## config.mk

```make
export PLATFORM = ihp-sg13g2
export DESIGN_NAME = alu_operand_a_stage_flat
export DESIGN_NICKNAME = d
export VERILOG_FILES = /design/src/rtl/alu_operand_a_stage_if.sv /design/src/rtl/alu_operand_a_stage.sv /design/src/flat_wrapper.sv
export SDC_FILE = /design/constraint.sdc
export NUM_CORES = 1
export LEC_CHECK = 0
export ABC_AREA = 1
export BUFFER_PORTS_ARGS = -buffer_cell sg13g2_buf_2
export CAP_MARGIN = 15
export CORE_AREA = 18 18 145 148
export CTS_CLUSTER_SIZE = 5
export DETAILED_ROUTE_END_ITERATION = 12
export DIE_AREA = 0 0 163 166
export PLACE_DENSITY = 0.79
export SETUP_SLACK_MARGIN = 0.02
export SYNTH_ARGS = -nofsm -noshare
export SYNTH_HDL_FRONTEND = slang
export SYNTH_SLANG_ARGS = --single-unit
```

## constraint.sdc

```tcl
create_clock -name clk -period 1.49 [get_ports clk]
set_input_delay 0.0745 -clock clk [delete_from_list [all_inputs] [get_ports clk]]
set_output_delay 0.0745 -clock clk [all_outputs]
set_load 0.02 [all_outputs]
```

## src/rtl/alu_operand_a_stage_if.sv

```systemverilog
// alu_operand_a_stage_if: handshake bundle between register-read, the A-operand stage and the ALU
// Signals:
//   src_data  flattened operand sources, source i at [i*WIDTH +: WIDTH]
//   sel       source select (NUM_SRC and above select zero)
//   in_valid  / in_ready   upstream handshake
//   out_data  / out_valid / out_ready  downstream handshake toward the ALU
//   count     entries held by the stage (0..2)
//   sel_err   sticky out-of-range select flag, only with ALU_A_SEL_ERR_EN
// Modports: master = upstream/ALU side driving the stage, slave = the stage itself.
interface alu_operand_a_stage_if #(
    parameter int WIDTH   = 32,
    parameter int NUM_SRC = 3
);
    localparam int SEL_W = $clog2(NUM_SRC + 1);
    logic [NUM_SRC*WIDTH-1:0] src_data;
    logic [SEL_W-1:0]         sel;
    logic                     in_valid;
    logic                     in_ready;
    logic [WIDTH-1:0]         out_data;
    logic                     out_valid;
    logic                     out_ready;
    logic [1:0]               count;
`ifdef ALU_A_SEL_ERR_EN
    logic                     sel_err;
    modport master (
        output src_data, sel, in_valid, out_ready,
        input  in_ready, out_data, out_valid, count, sel_err
    );
    modport slave (
        input  src_data, sel, in_valid, out_ready,
        output in_ready, out_data, out_valid, count, sel_err
    );
`else
    modport master (
        output src_data, sel, in_valid, out_ready,
        input  in_ready, out_data, out_valid, count
    );
    modport slave (
        input  src_data, sel, in_valid, out_ready,
        output in_ready, out_data, out_valid, count
    );
`endif
endinterface

```

## src/rtl/alu_operand_a_stage.sv

```systemverilog
// alu_operand_a_stage: registered ALU A-operand selector with a 2-entry skid buffer
// Ports:
//   clk    rising-edge clock
//   reset  asynchronous active-high reset, discards all held operands
//   bus    alu_operand_a_stage_if.slave: source select, valid/ready on both sides, count
// Optional feature macro: ALU_A_SEL_ERR_EN adds a sticky sel_err flag raised by any
// accepted select above NUM_SRC; without it out-of-range selects silently yield zero.
module alu_operand_a_stage #(
    parameter int WIDTH   = 32,
    parameter int NUM_SRC = 3
) (
    input logic                  clk,
    input logic                  reset,
    alu_operand_a_stage_if.slave bus
);
    localparam int SEL_W = $clog2(NUM_SRC + 1);
    typedef enum logic [1:0] {EMPTY = 2'd0, ONE = 2'd1, FULL = 2'd2} state_e;
    state_e           state_q;
    logic [WIDTH-1:0] out_data_q;
    logic [WIDTH-1:0] skid_q;
    logic [WIDTH-1:0] sel_data;
    logic             out_valid_q;
    logic             skid_valid_q;
    logic             accept;
    logic             drain;
    // Any select with no matching source (== NUM_SRC or beyond) falls through to zero.
    always_comb begin
        sel_data = '0;
        for (int i = 0; i < NUM_SRC; i++)
            sel_data = (bus.sel == SEL_W'(i)) ? bus.src_data[i*WIDTH +: WIDTH] : sel_data;
    end
    // in_ready comes straight from the skid flag, so out_ready never reaches it combinationally.
    assign accept = bus.in_valid && !skid_valid_q;
    assign drain  = out_valid_q && bus.out_ready;
    always_ff @(posedge clk or posedge reset) begin
        if (reset) begin
            state_q      <= EMPTY;
            out_data_q   <= '0;
            skid_q       <= '0;
            out_valid_q  <= 1'b0;
            skid_valid_q <= 1'b0;
        end else begin
            case (state_q)
                EMPTY: if (accept) begin
                    out_data_q  <= sel_data;
                    out_valid_q <= 1'b1;
                    state_q     <= ONE;
                end
                ONE: if (accept && drain) begin
                    out_data_q <= sel_data;
                end else if (accept) begin
                    skid_q       <= sel_data;
                    skid_valid_q <= 1'b1;
                    state_q      <= FULL;
                end else if (drain) begin
                    // out_data keeps its last value while empty.
                    out_valid_q <= 1'b0;
                    state_q     <= EMPTY;
                end
                FULL: if (drain) begin
                    out_data_q   <= skid_q;
                    skid_valid_q <= 1'b0;
                    state_q      <= ONE;
                end
                default: begin
                    out_valid_q  <= 1'b0;
                    skid_valid_q <= 1'b0;
                    state_q      <= EMPTY;
                end
            endcase
        end
    end
    assign bus.in_ready  = !skid_valid_q;
    assign bus.out_data  = out_data_q;
    assign bus.out_valid = out_valid_q;
    assign bus.count     = 2'(state_q);
`ifdef ALU_A_SEL_ERR_EN
    logic sel_err_q;
    always_ff @(posedge clk or posedge reset) begin
        if (reset) sel_err_q <= 1'b0;
        else if (accept && bus.sel > SEL_W'(NUM_SRC)) sel_err_q <= 1'b1;
    end
    assign bus.sel_err = sel_err_q;
`endif
endmodule

```

## src/flat_wrapper.sv

```systemverilog
// flat-port wrapper written by rule: the top's interface ports become plain ports
module alu_operand_a_stage_flat 
#(
    parameter int WIDTH   = 32,
    parameter int NUM_SRC = 3
)
  (clk, reset, bus_src_data, bus_sel, bus_in_valid, bus_out_ready, bus_in_ready, bus_out_data, bus_out_valid, bus_count);
  alu_operand_a_stage_if #(.WIDTH(WIDTH), .NUM_SRC(NUM_SRC)) bus_i ();
  input logic clk;
  input logic reset;
  input wire logic [$bits(bus_i.src_data)-1:0] bus_src_data;
  input wire logic [$bits(bus_i.sel)-1:0] bus_sel;
  input wire logic [$bits(bus_i.in_valid)-1:0] bus_in_valid;
  input wire logic [$bits(bus_i.out_ready)-1:0] bus_out_ready;
  output wire logic [$bits(bus_i.in_ready)-1:0] bus_in_ready;
  output wire logic [$bits(bus_i.out_data)-1:0] bus_out_data;
  output wire logic [$bits(bus_i.out_valid)-1:0] bus_out_valid;
  output wire logic [$bits(bus_i.count)-1:0] bus_count;
  assign bus_i.src_data = bus_src_data;
  assign bus_i.sel = bus_sel;
  assign bus_i.in_valid = bus_in_valid;
  assign bus_i.out_ready = bus_out_ready;
  assign bus_in_ready = bus_i.in_ready;
  assign bus_out_data = bus_i.out_data;
  assign bus_out_valid = bus_i.out_valid;
  assign bus_count = bus_i.count;
  alu_operand_a_stage #(.WIDTH(WIDTH), .NUM_SRC(NUM_SRC)) u_core (.clk(clk), .reset(reset), .bus(bus_i));
endmodule
```

Word level (Yosys, flattened, before mapping)
Cells that the tools add are included.
{"block": "totals", "mem_count": 0, "romBits": 0, "ram_bits": 0, "wordCells": 52, "latch_bits": 0, "regBits": 68}
{"block": "op_classes", "n_bitwise": 3, "div": 0, "eq_ne": 12, "n_reduce_logical": 12, "addsub": 0, "muxes": 20, "shift": 0, "multipliers": 0, "order_cmp": 0}
{"op": "$mux W32", "count": 6}
{"op": "$pmux W32 S3", "count": 1}
{"op": "$reduce_and A4 Y1", "count": 3}
{"op": "$mux W2", "count": 5}
{"op": "$ne A2 B1 Y1 const B", "count": 5}
{"op": "$pmux W1 S3", "count": 2}
{"op": "$pmux W2 S3", "count": 1}
{"op": "$mux W1", "count": 5}
{"op": "$reduce_and A5 Y1", "count": 1}
{"op": "$eq A2 B1 Y1 const B", "count": 2}
{"op": "$eq A2 B2 Y1 const B", "count": 2}
{"op": "$logic_not A2 Y1", "count": 2}
{"op": "$ne A2 B2 Y1 const B", "count": 2}
{"op": "$logic_and A1 B1 Y1", "count": 3}
{"op": "$ne A3 B1 Y1 const B", "count": 1}
{"op": "$not A1 Y1", "count": 3}
{"op": "$reduce_and A3 Y1", "count": 1}
{"op": "$reduce_bool A3 Y1", "count": 1}
{"op": "$logic_not A1 Y1", "count": 1}

Logic depth before layout (Yosys ltp)
{"block": "logic_depth", "word_depth": 6, "ltp_mapped": 12}

Worst setup path after synthesis
Ideal clock, no wire load.
{"block": "synth_timing", "path_kind": "reg-to-reg", "start": "register u_core.state_q[0], in the netlist u_core.bus.count[0]", "end": "register u_core.out_data_q[0], in the netlist u_core.bus.out_data[0]", "arrival_ns": 0.898, "path_buffers": 3, "path_slack_ns": 0.475, "path_stages_with_launch": 13, "period_less_slack_ns": 1.015, "setup_ns": 0.117, "cell_sequence": "dfrbpq_1 inv_4 nand2_2 buf_8 nor2_2 nand2b_1 inv_2 nand2_2 buf_8 inv_16 buf_16 nand2_2 nand2_2"}
{"block": "synth_via", "elab_chain_len": 3, "word_cells_on_any_way": 9, "classes_between": "eq/ne: 5; mux: 1; reduce/logical: 3"}
{"item": "from (decl)", "line_no": "alu_operand_a_stage.sv:18", "source": "state_e state_q;"}
{"item": "from (signal assigned)", "line_no": "alu_operand_a_stage.sv:37", "source": "state_q <= EMPTY;"}
{"item": "from (signal assigned)", "line_no": "alu_operand_a_stage.sv:47", "source": "state_q <= ONE;"}
{"item": "from (signal assigned)", "line_no": "alu_operand_a_stage.sv:54", "source": "state_q <= FULL;"}
{"item": "$eq A2 B1 Y1, or another cell as far along", "line_no": "alu_operand_a_stage.sv:43", "source": "case (state_q)"}
{"item": "$ne A2 B1 Y1 (no line) / $reduce_bool A3 Y1 (equally long branches)"}
{"item": "$reduce_and A4 Y1 (no line)"}
{"item": "to (signal assigned)", "line_no": "alu_operand_a_stage.sv:45", "source": "out_data_q <= sel_data;"}
{"item": "to (signal assigned)", "line_no": "alu_operand_a_stage.sv:50", "source": "out_data_q <= sel_data;"}
{"item": "to (signal assigned)", "line_no": "alu_operand_a_stage.sv:61", "source": "out_data_q <= skid_q;"}
{"item": "to (decl)", "line_no": "alu_operand_a_stage.sv:19", "source": "logic [WIDTH-1:0] out_data_q;"}
Several ways; a longest one is shown, not always the timed one.
A chain may end at the register's enable or synchronous reset.

Worst setup path in the final report
{"block": "layout_timing", "start": "register u_core.state_q[0], in the netlist u_core.bus.count[0]", "end": "register u_core.out_data_q[10], in the netlist u_core.bus.out_data[10]"}
The elaborated chain is that of the path after synthesis.

==> qor.txt <==
Fin nets: 773
Max IR drop VDD: 19.2 mV
First-pass GRT wire length: 26400 µm
Sequential share of the synthesized area: 44.3%
Resized Gates After CTS: 0
Slowest cell delay on critical path: 0.23 ns
CP Buf/Inv Count: 3
Worst skew pair latency: 0.33 ns
Final setup violation count: 0
CTS Buf Count: 17
Synth top area share: 44.3%
Final Slew Violations: 0
Outcome: finished with violations
CP Data Arrival Time: 1.53 ns
Synthesized Nets: 590
CP Depth: 9
Fillers: 927
DP HPWL: 13800 µm
Failing checks: fanout limit
YS warnings: 1
GP Congestion: 0.557
Max-cap violation count: 0
R2r endpoint: u_core.bus.out_data[10]$_DFFE_PP0P_
Hold_buf cts: 0
WL per Instance: 24.5 µm
Final Skew: 0.00667 ns
Sequential Area: 0.00333 mm²
Synthesized instance count: 488
Top post-synthesis cells by area: dfrbpq_1 (44%), nand2_1 (18%), nand2_2 (11%), nand3_1 (8.3%), mux2_1 (7.7%)
Clock-pin transition on the worst setup and hold timing paths: 0.03 ns
Detailed Route Iter0 Violations: 238
Starting density of the core: 46.1%
Hold Crit Class: in2async
Multiplexer share of the synthesized area: 7.73%
RSZ-0062 raised after global routing: no
Post-route ant nets: 0
Worst Path Required: 1.70 ns
Ratio of cells with drive above 1 in the final layout: 37.2%
Most numerous cell in the Yosys netlist: nand2_1
Crit path kind: reg2reg
Top cells by count, synth: nand2_1 (189), nand2_2 (75), nand3_1 (69), dfrbpq_1 (68), mux2_1 (32)
Xor/xnor share of the synthesized area: 0%
Via-per-instance ratio: 5.49
# diodes: 0
# DRC: 0
Footprint of the multi-input gates: 0.00351 mm²
Largest family of logic cells by synthesized area: simple AND/OR/NAND/NOR gates
CP max stage cell: buf_1
Max-fanout violation count: 1
Reg-to-Reg Start: u_core.bus.count[0]$_DFFE_PP0P_
Synthesized area: 0.00751 mm²
Routed wire length: 16700 µm
Initial DRT Pass Iterations: 4
Compound-Gate Fraction of Synth Area: 0.676%
Total Neg Setup Slack: 0 ns
Cell Chain, Critical Path: inv_4, nor2_2, nand3_1, nand2_1, nand2_2, inv_16, buf_1, nand2_2, nand2_2
Die Width: 163 µm
Clock period minus worst slack: 1.32 ns
Tot GR Track Use: 8.46%
Simple-gate share of the synthesized area: 38.3%
Largest net degree at the start of global routing: 17
Final worst-path cycle share: 88.7%
Flops & latches, synth: 68
Num tapcells: 0
Setup Buffers After CTS: 0
Port Buffers: 137
Via Count: 3739
Clock tree buffer depth: 2
IO Pins: 138
Crit path max fanout: 8
CP Launch Type: flop
Reg2reg setup slack: 0.17 ns
Die Y: 166 µm
Most used cell, CP: nand2_2
TritonCTS clock tree: done
PD cells: 852 mW/mm²
Antenna violations before repair: 0
Leakage: 506 nW
Core area: 0.0163 mm²
CP top delay family: simple AND/OR/NAND/NOR gates
Slew headroom: 90.3%
CP endpoint kind: flop
CTS H-tree depth: 4
Die area: 0.0271 mm²
Area Growth Syn to Fin: 21.3%
Vias in the first global route: 3945
Max Freq: 757 MHz
Library cells used by synthesis: 21
Remaining Overflow, GRT: 0
TritonCTS Sinks: 68
Leading area contributor after synthesis: dfrbpq_1
Primary FF master, synth: dfrbpq_1
Hold Violations, Final: 0
Mapped Avg Cell Area: 15.4 µm²
Reg2Reg Depth: 9
WHS: 0.0163 ns
Worst-margin pin slew: 0.243 ns
# rows: 34
Worst Setup SP: u_core.bus.count[0]$_DFFE_PP0P_
CTS root buf: buf_4
## cells by family after synthesis
group,count (synthesis)
multiplexers,32
flip-flops,68
AO/OA/AOI/OAI,5
AND/OR/NAND/NOR,340
buffers and inverters,43
## final cells by class
class	instances	area share (%)
flip-flops and latches	68	36.6
multi-input cells	377	38.5
clock inverters	12	0.717
inverters	12	1.35
clock buffers	17	4.30
repair buffers	195	18.5
## where the power goes
part | internal (mW) | total [mW] | switching [mW]
Sequential | 3.58 | 3.84 | 0.259
Clock | 0.832 | 1.36 | 0.528
Combinational | 1.09 | 2.57 | 1.48
Total | 5.50 | 7.76 | 2.26
## state kept, by name, summed over array words and instances, names as in the netlist
| name | flops |
|---|---|
| u_core.skid_valid_q | 1 |
| u_core.bus.out_valid | 1 |
| u_core.bus.count | 2 |
| u_core.skid_q | 32 |
| u_core.bus.out_data | 32 |
## per-layer routing
metal | up-vias | track usage (%) | wire, µm
Metal5 | - | 0 | 23
Metal4 | 4 | 0 | 368
Metal3 | 97 | 12.5 | 6720
Metal2 | 1655 | 22.4 | 9600
Metal1 | 1983 | - | -
## how the worst max path moves through the flow
stage,endpoint
after floorplan,u_core.bus.out_data[0]$_DFFE_PP0P_
after CTS,u_core.bus.out_data[10]$_DFFE_PP0P_
after global placement,u_core.bus.out_data[10]$_DFFE_PP0P_
after global routing,u_core.bus.out_data[14]$_DFFE_PP0P_
final,u_core.bus.out_data[10]$_DFFE_PP0P_
after detailed placement,u_core.bus.out_data[14]$_DFFE_PP0P_
## metrics by stage
stage	instance area [µm²]	power (mW)	worst slack (ns)	std cells	util, %
2_1_floorplan	7520	5.99	0.475	488	-
3_5_place_dp	8660	6.43	0.185	652	53.2
3_3_place_gp	8660	6.35	0.265	652	53.2
6_report	9110	7.76	0.169	681	56.0
5_1_grt	9110	8.20	0.0297	681	56.0
4_1_cts	9110	7.81	0.153	681	56.0
## worst reg2reg max path: stages (launching register included)
cell      delay (ns)
dfrbpq_1        0.22
inv_4           0.06
nor2_2          0.09
nand3_1         0.13
nand2_1         0.07
nand2_2         0.21
inv_16          0.06
buf_1           0.23
nand2_2         0.10
nand2_2         0.03
## cells in the final DEF (no fill, tap or decap)
cell type	instances
inv_2	4
inv_16	1
nand2_1	189
o21ai_1	2
dfrbpq_1	68
inv_4	4
nand2_2	75
nand3_1	69
inv_1	15
buf_4	2
mux2_1	32
nor2_2	4
buf_2	147
a22oi_1	1
buf_8	16
nand2b_1	1
a21o_1	1
a21oi_1	1
nor2_1	2
buf_1	47
No activity file was read; power rests on OpenSTA's default activity.
